==> src/rtl/cacheline_arbiter.sv <==
// Two-port line arbiter: shares one physical-memory line port between I-cache (read) and D-cache (read/write).
// Latency: request sampled at edge t, pmem op from t+1, x_resp one cycle after pmem_resp (minimum 2 cycles).
// Backpressure: requesters hold their request until x_resp; one transaction at a time, round-robin on ties.
//
// Ports:
//   clk, rst                 - clock, synchronous active-high reset
//   i_read/i_address         - I-cache line read request (held until i_resp)
//   i_rdata/i_resp           - returned line and one-cycle completion pulse to I-cache
//   d_read/d_write/d_address/d_wdata - D-cache line read or writeback request (held until d_resp)
//   d_rdata/d_resp           - returned line and one-cycle completion pulse to D-cache
//   pmem_read/pmem_write/pmem_address/pmem_wdata - registered memory request, held for the whole transaction
//   pmem_rdata/pmem_resp     - memory read data and one-cycle completion pulse
module cacheline_arbiter #(
    parameter int LINE_W = 256,
    parameter int ADDR_W = 32
) (
    input  logic              clk,
    input  logic              rst,

    input  logic              i_read,
    input  logic [ADDR_W-1:0] i_address,
    output logic [LINE_W-1:0] i_rdata,
    output logic              i_resp,

    input  logic              d_read,
    input  logic              d_write,
    input  logic [ADDR_W-1:0] d_address,
    input  logic [LINE_W-1:0] d_wdata,
    output logic [LINE_W-1:0] d_rdata,
    output logic              d_resp,

    output logic              pmem_read,
    output logic              pmem_write,
    output logic [ADDR_W-1:0] pmem_address,
    output logic [LINE_W-1:0] pmem_wdata,
    input  logic [LINE_W-1:0] pmem_rdata,
    input  logic              pmem_resp
);

    // Byte-offset bits inside one line; cleared on the memory address.
    localparam logic [ADDR_W-1:0] OFF_MASK = ADDR_W'((LINE_W / 8) - 1);

    typedef enum logic [2:0] {
        IDLE    = 3'd0,
        SERVE_I = 3'd1,
        SERVE_D = 3'd2,
        RESP_I  = 3'd3,
        RESP_D  = 3'd4
    } state_t;

    state_t            state_q, state_d;
    logic              last_d_q, last_d_d;       // 1: D-cache was granted most recently
    logic              pmem_read_q, pmem_read_d;
    logic              pmem_write_q, pmem_write_d;
    logic [ADDR_W-1:0] pmem_address_q, pmem_address_d;
    logic [LINE_W-1:0] pmem_wdata_q, pmem_wdata_d;
    logic [LINE_W-1:0] i_rdata_q, i_rdata_d;
    logic [LINE_W-1:0] d_rdata_q, d_rdata_d;
    logic              i_resp_q, i_resp_d;
    logic              d_resp_q, d_resp_d;

    logic              d_req;
    logic              grant_i;
    logic              grant_d;

    always_comb begin
        state_d        = state_q;
        last_d_d       = last_d_q;
        pmem_read_d    = pmem_read_q;
        pmem_write_d   = pmem_write_q;
        pmem_address_d = pmem_address_q;
        pmem_wdata_d   = pmem_wdata_q;
        i_rdata_d      = i_rdata_q;
        d_rdata_d      = d_rdata_q;
        i_resp_d       = 1'b0;
        d_resp_d       = 1'b0;

        d_req   = d_read | d_write;
        // On a tie the port that was not served last wins.
        grant_d = d_req & (~i_read | ~last_d_q);
        grant_i = i_read & (~d_req | last_d_q);

        unique case (state_q)
            IDLE: begin
                if (grant_d) begin
                    state_d        = SERVE_D;
                    last_d_d       = 1'b1;
                    pmem_address_d = d_address & ~OFF_MASK;
                    // A simultaneous read+write request is executed as a writeback.
                    pmem_write_d   = d_write;
                    pmem_read_d    = ~d_write;
                    pmem_wdata_d   = d_wdata;
                end else if (grant_i) begin
                    state_d        = SERVE_I;
                    last_d_d       = 1'b0;
                    pmem_address_d = i_address & ~OFF_MASK;
                    pmem_write_d   = 1'b0;
                    pmem_read_d    = 1'b1;
                end
            end
            SERVE_I: begin
                if (pmem_resp) begin
                    state_d     = RESP_I;
                    i_rdata_d   = pmem_rdata;
                    i_resp_d    = 1'b1;
                    pmem_read_d = 1'b0;
                    pmem_write_d = 1'b0;
                end
            end
            SERVE_D: begin
                if (pmem_resp) begin
                    state_d = RESP_D;
                    // On a writeback d_rdata keeps the last captured read line.
                    if (pmem_read_q) begin
                        d_rdata_d = pmem_rdata;
                    end
                    d_resp_d     = 1'b1;
                    pmem_read_d  = 1'b0;
                    pmem_write_d = 1'b0;
                end
            end
            // One response cycle, then always pass through IDLE so a request
            // still held during the response cycle is never re-granted.
            RESP_I:  state_d = IDLE;
            RESP_D:  state_d = IDLE;
            default: state_d = IDLE;
        endcase
    end

    always_ff @(posedge clk) begin
        if (rst) begin
            state_q        <= IDLE;
            last_d_q       <= 1'b0;
            pmem_read_q    <= 1'b0;
            pmem_write_q   <= 1'b0;
            pmem_address_q <= '0;
            pmem_wdata_q   <= '0;
            i_rdata_q      <= '0;
            d_rdata_q      <= '0;
            i_resp_q       <= 1'b0;
            d_resp_q       <= 1'b0;
        end else begin
            state_q        <= state_d;
            last_d_q       <= last_d_d;
            pmem_read_q    <= pmem_read_d;
            pmem_write_q   <= pmem_write_d;
            pmem_address_q <= pmem_address_d;
            pmem_wdata_q   <= pmem_wdata_d;
            i_rdata_q      <= i_rdata_d;
            d_rdata_q      <= d_rdata_d;
            i_resp_q       <= i_resp_d;
            d_resp_q       <= d_resp_d;
        end
    end

    assign pmem_read    = pmem_read_q;
    assign pmem_write   = pmem_write_q;
    assign pmem_address = pmem_address_q;
    assign pmem_wdata   = pmem_wdata_q;
    assign i_rdata      = i_rdata_q;
    assign d_rdata      = d_rdata_q;
    assign i_resp       = i_resp_q;
    assign d_resp       = d_resp_q;

endmodule

==> config.mk <==
export PLATFORM = asap7
export DESIGN_NAME = cacheline_arbiter
export DESIGN_NICKNAME = d
export VERILOG_FILES = /design/src/rtl/cacheline_arbiter.sv
export SDC_FILE = /design/constraint.sdc
export NUM_CORES = 2
export LEC_CHECK = 0
export BUFFER_PORTS_ARGS = -buffer_cell BUFx2_ASAP7_75t_R
export CAP_MARGIN = 20
export CORE_AREA = 1 1 46.6 46.8
export CORNER = BC
export DETAILED_ROUTE_END_ITERATION = 8
export DIE_AREA = 0 0 47.6 47.8
export PLACE_DENSITY_LB_ADDON = 0.2
export SLEW_MARGIN = 0
export SYNTH_ARGS = -nofsm -noshare
export SYNTH_HDL_FRONTEND = slang
export SYNTH_SLANG_ARGS = --single-unit
==> constraint.sdc <==
# times in ps, capacitances in fF
create_clock -name clk -period 370 [get_ports clk]
set_input_delay 74 -clock clk [delete_from_list [all_inputs] [get_ports clk]]
set_output_delay 74 -clock clk [all_outputs]
set_load 3 [all_outputs]
==> run summary <==
XOR/XNOR Fraction of Synth Area = 0%
slowest CP cell = DFFHQNx1
Total Power = 0.0102 W
Slew @ Worst Pin = 184 ps
Post-route DRC = 0
Setup Viol. Count Final = 0
via count = 38300
global-route usage over all layers = 9.20%
cell taking the most area after synthesis = DFFHQNx1
Final Hold Viols = 0
M4 routed wirelength = 2.94 mm
Critical Path Max Stage Delay = 61 ps
gr ovfl total = 0
vias per inst = 6.87
ranking of synthesized cells by area = DFFHQNx1 (50%), OA211x2 (20%), NAND2x1 (14%), INVx1 (7.5%), BUFx2 (2.5%)
area share of and/or/nand/nor cells after synthesis = 15.3%
worst min-delay path class = in2reg
WL final = 18.3 mm
Syn. warnings = 1
CTS tree = built
Num Clock Sinks = 803
number of global-route vias before repair = 35000
Pleak = 389 nW
maxcap violations = 0
clk slew on worst S/H paths = 14 ps
Critical Path, Cell by Cell = NAND2x1, OR4x2, BUFx6f, NAND2x1, OA211x2
drt first pass iters = 4
Placer Congestion = 0.600
die height = 47.8 um
die area = 2280 um2
clk_skew = 16.0 ps
area of the multi-input gates = 171 um2
Post-Syn Area per Cell = 0.131 um2
DRT M2 WL = 6.71 mm
Critical Path RT = 433 ps
CTS Root Cell = BUFx16f
initial core utilization = 22.5%
Max Fanout on Critical Path = 51
CP top delay family = simple AND/OR/NAND/NOR gates
Compound-Gate Fraction of Synth Area = 21.1%
DP HPWL = 14.6 mm
total core area = 2080 um2
DR WL M3 = 6.65 mm
CP Launch Type = flip-flop
final period utilization = 75.1%
Die W = 47.6 um
H-Tree Depth = 2
synth-to-layout area growth = 31.0%
Slew Limit Headroom = 42.5%
I/O Pins = 1386
reg2reg setup slack = 92 ps
largest net degree at the start of global routing = 110
Critical Path AT = 341 ps
fill count = 9953
mapped cell area = 468 um2
clock buffer depth = 3
Clock Latency Late Sink = 82 ps
NumNets Final = 5699
critical path type = reg2reg
Distinct cells, synth = 24
RSZ-0062 raised after global routing = no
area share of the largest cell type after synthesis = 50.0%
adder-cell area share of the yosys netlist = 0.0280%
most used cell along the critical path = NAND2x1
setup_tns = 0 ps
Peak VDD IR = 5.43 mV
crit end category = flip-flop
minimum clock period = 278 ps
FF/Latch Area = 234 um2
routed len/inst = 3.28 um
diode count = 0
first-pass GRT wire length = 24.7 mm
commonest non-fill, non-tap cells in the layout = BUFx2 (1684), INVx1 (804), DFFHQNx1 (803)
Max Slew Vio Count = 0
row cnt = 169
ratio of cells with drive above 1 in the final layout = 52.4%
WP buf/inv = 1
power density over cell area = 16600 nW/um2
outcome = completed
commonest non-fill, non-tap cell in the layout = BUFx2
largest family of logic cells by synthesized area = compound AO/OA/AOI/OAI gates
synthesized flop and latch total = 803
Seq/Total Area, Yosys = 50.0%
Routed Antenna Nets = 0
Port Buf Inserts = 1370
Fmax achieved = 3600 MHz
Post-Syn Instances = 3566
cts bufs inserted = 47
1st-iter DRT viols = 800
-- cells by family (layout without fill, tap and decap cells) --
family	after synthesis	in the layout
adders and majority gates	1	1
other	1	5
DFF	803	803
buffers and inverters	1086	2670
AOI/OAI and AO/OA	860	860
and+or+nand+nor	815	815
-- stage by stage --
stage               setup WS [ps]  instance area (um2)  std cells  hold WS [ps]  util (%)
finish                       92.2                  613       5577          16.8      29.5
floorplan                     157                  468       3570          52.6         -
detailed placement           74.5                  564       5182          44.3      27.1
global route                 73.2                  613       5577          6.21      29.5
global placement             76.9                  564       5182          44.3      27.1
CTS                          76.4                  613       5577        0.0137      29.5
-- cell usage after synthesis --
master and number:
NOR2x1 6, AND2x2 27, AO211x2 1, NAND3x2 1, BUFx2 163, TIELOx1 1, NAND2x1 772, OR3x1 3
AO32x1 1, AO21x1 55, BUFx12f 14, OA211x2 799, OR4x1 1, AND3x1 2, AND5x1 2, MAJx2 1
OR2x2 1, AO22x1 1, OA21x2 3, DFFHQNx1 803, BUFx3 38, INVx1 805, BUFx6f 52, BUFx4f 14
-- sequential cells by signal (all words and copies together), names as in the netlist --
| register | cells |
|---|---|
| pmem_read | 1 |
| pmem_wdata | 256 |
| i_rdata | 256 |
| d_resp | 1 |
| pmem_address | 27 |
| state_q | 3 |
| last_d_q | 1 |
| i_resp | 1 |
| d_rdata | 256 |
| pmem_write | 1 |
-- where the power goes --
group	total, W	leakage, nW	switching, W	internal [W]
Clock	0.00333	26.5	0.00131	0.00202
Sequential	0.00419	131	0.000276	0.00392
Combinational	0.00263	231	0.00140	0.00123
-- worst reg2reg max path, delay by kind of cell, from the launching register on --
family | cells | stage delay [ps]
flip-flops | 1 | 61
AND/OR/NAND/NOR | 3 | 118
AO/OA/AOI/OAI | 1 | 22
buffers and inverters | 1 | 58
-- routing by layer --
metal  share of wire (%)  track usage [%]
M5                    11             5.45
M7                     0                0
M3                    36             14.3
M2                    37             19.4
M4                    16             7.14
M6                 0.011           0.0108
-- area by class of cell --
cell class,count,area share [%]
flip-flops and latches,803,38.2
repair buffers,1779,21.8
tie cells,5,0.0357
multi-input cells,1676,27.8
inverters,805,5.75
well taps,423,2.01
clock inverters,16,0.409
clock buffers,70,4.01
-- path summary, 6_finish.rpt --
check / startpoint / end / cells after the start
worst max register to register: state_q[0] / d_rdata[109] / 5
worst min-delay path: pmem_rdata[251] / d_rdata[251] / 2
worst max-delay path: state_q[0] / d_rdata[109] / 5
worst min register to register: pmem_write / pmem_write / 2
-- repair_timing --
action	4_1_cts	5_1_grt
setup buffers	0	0
hold buffers	309	0
endpoints found under the hold margin	353	0
gates resized for setup	0	0
Power figures use the tool's default switching activity.
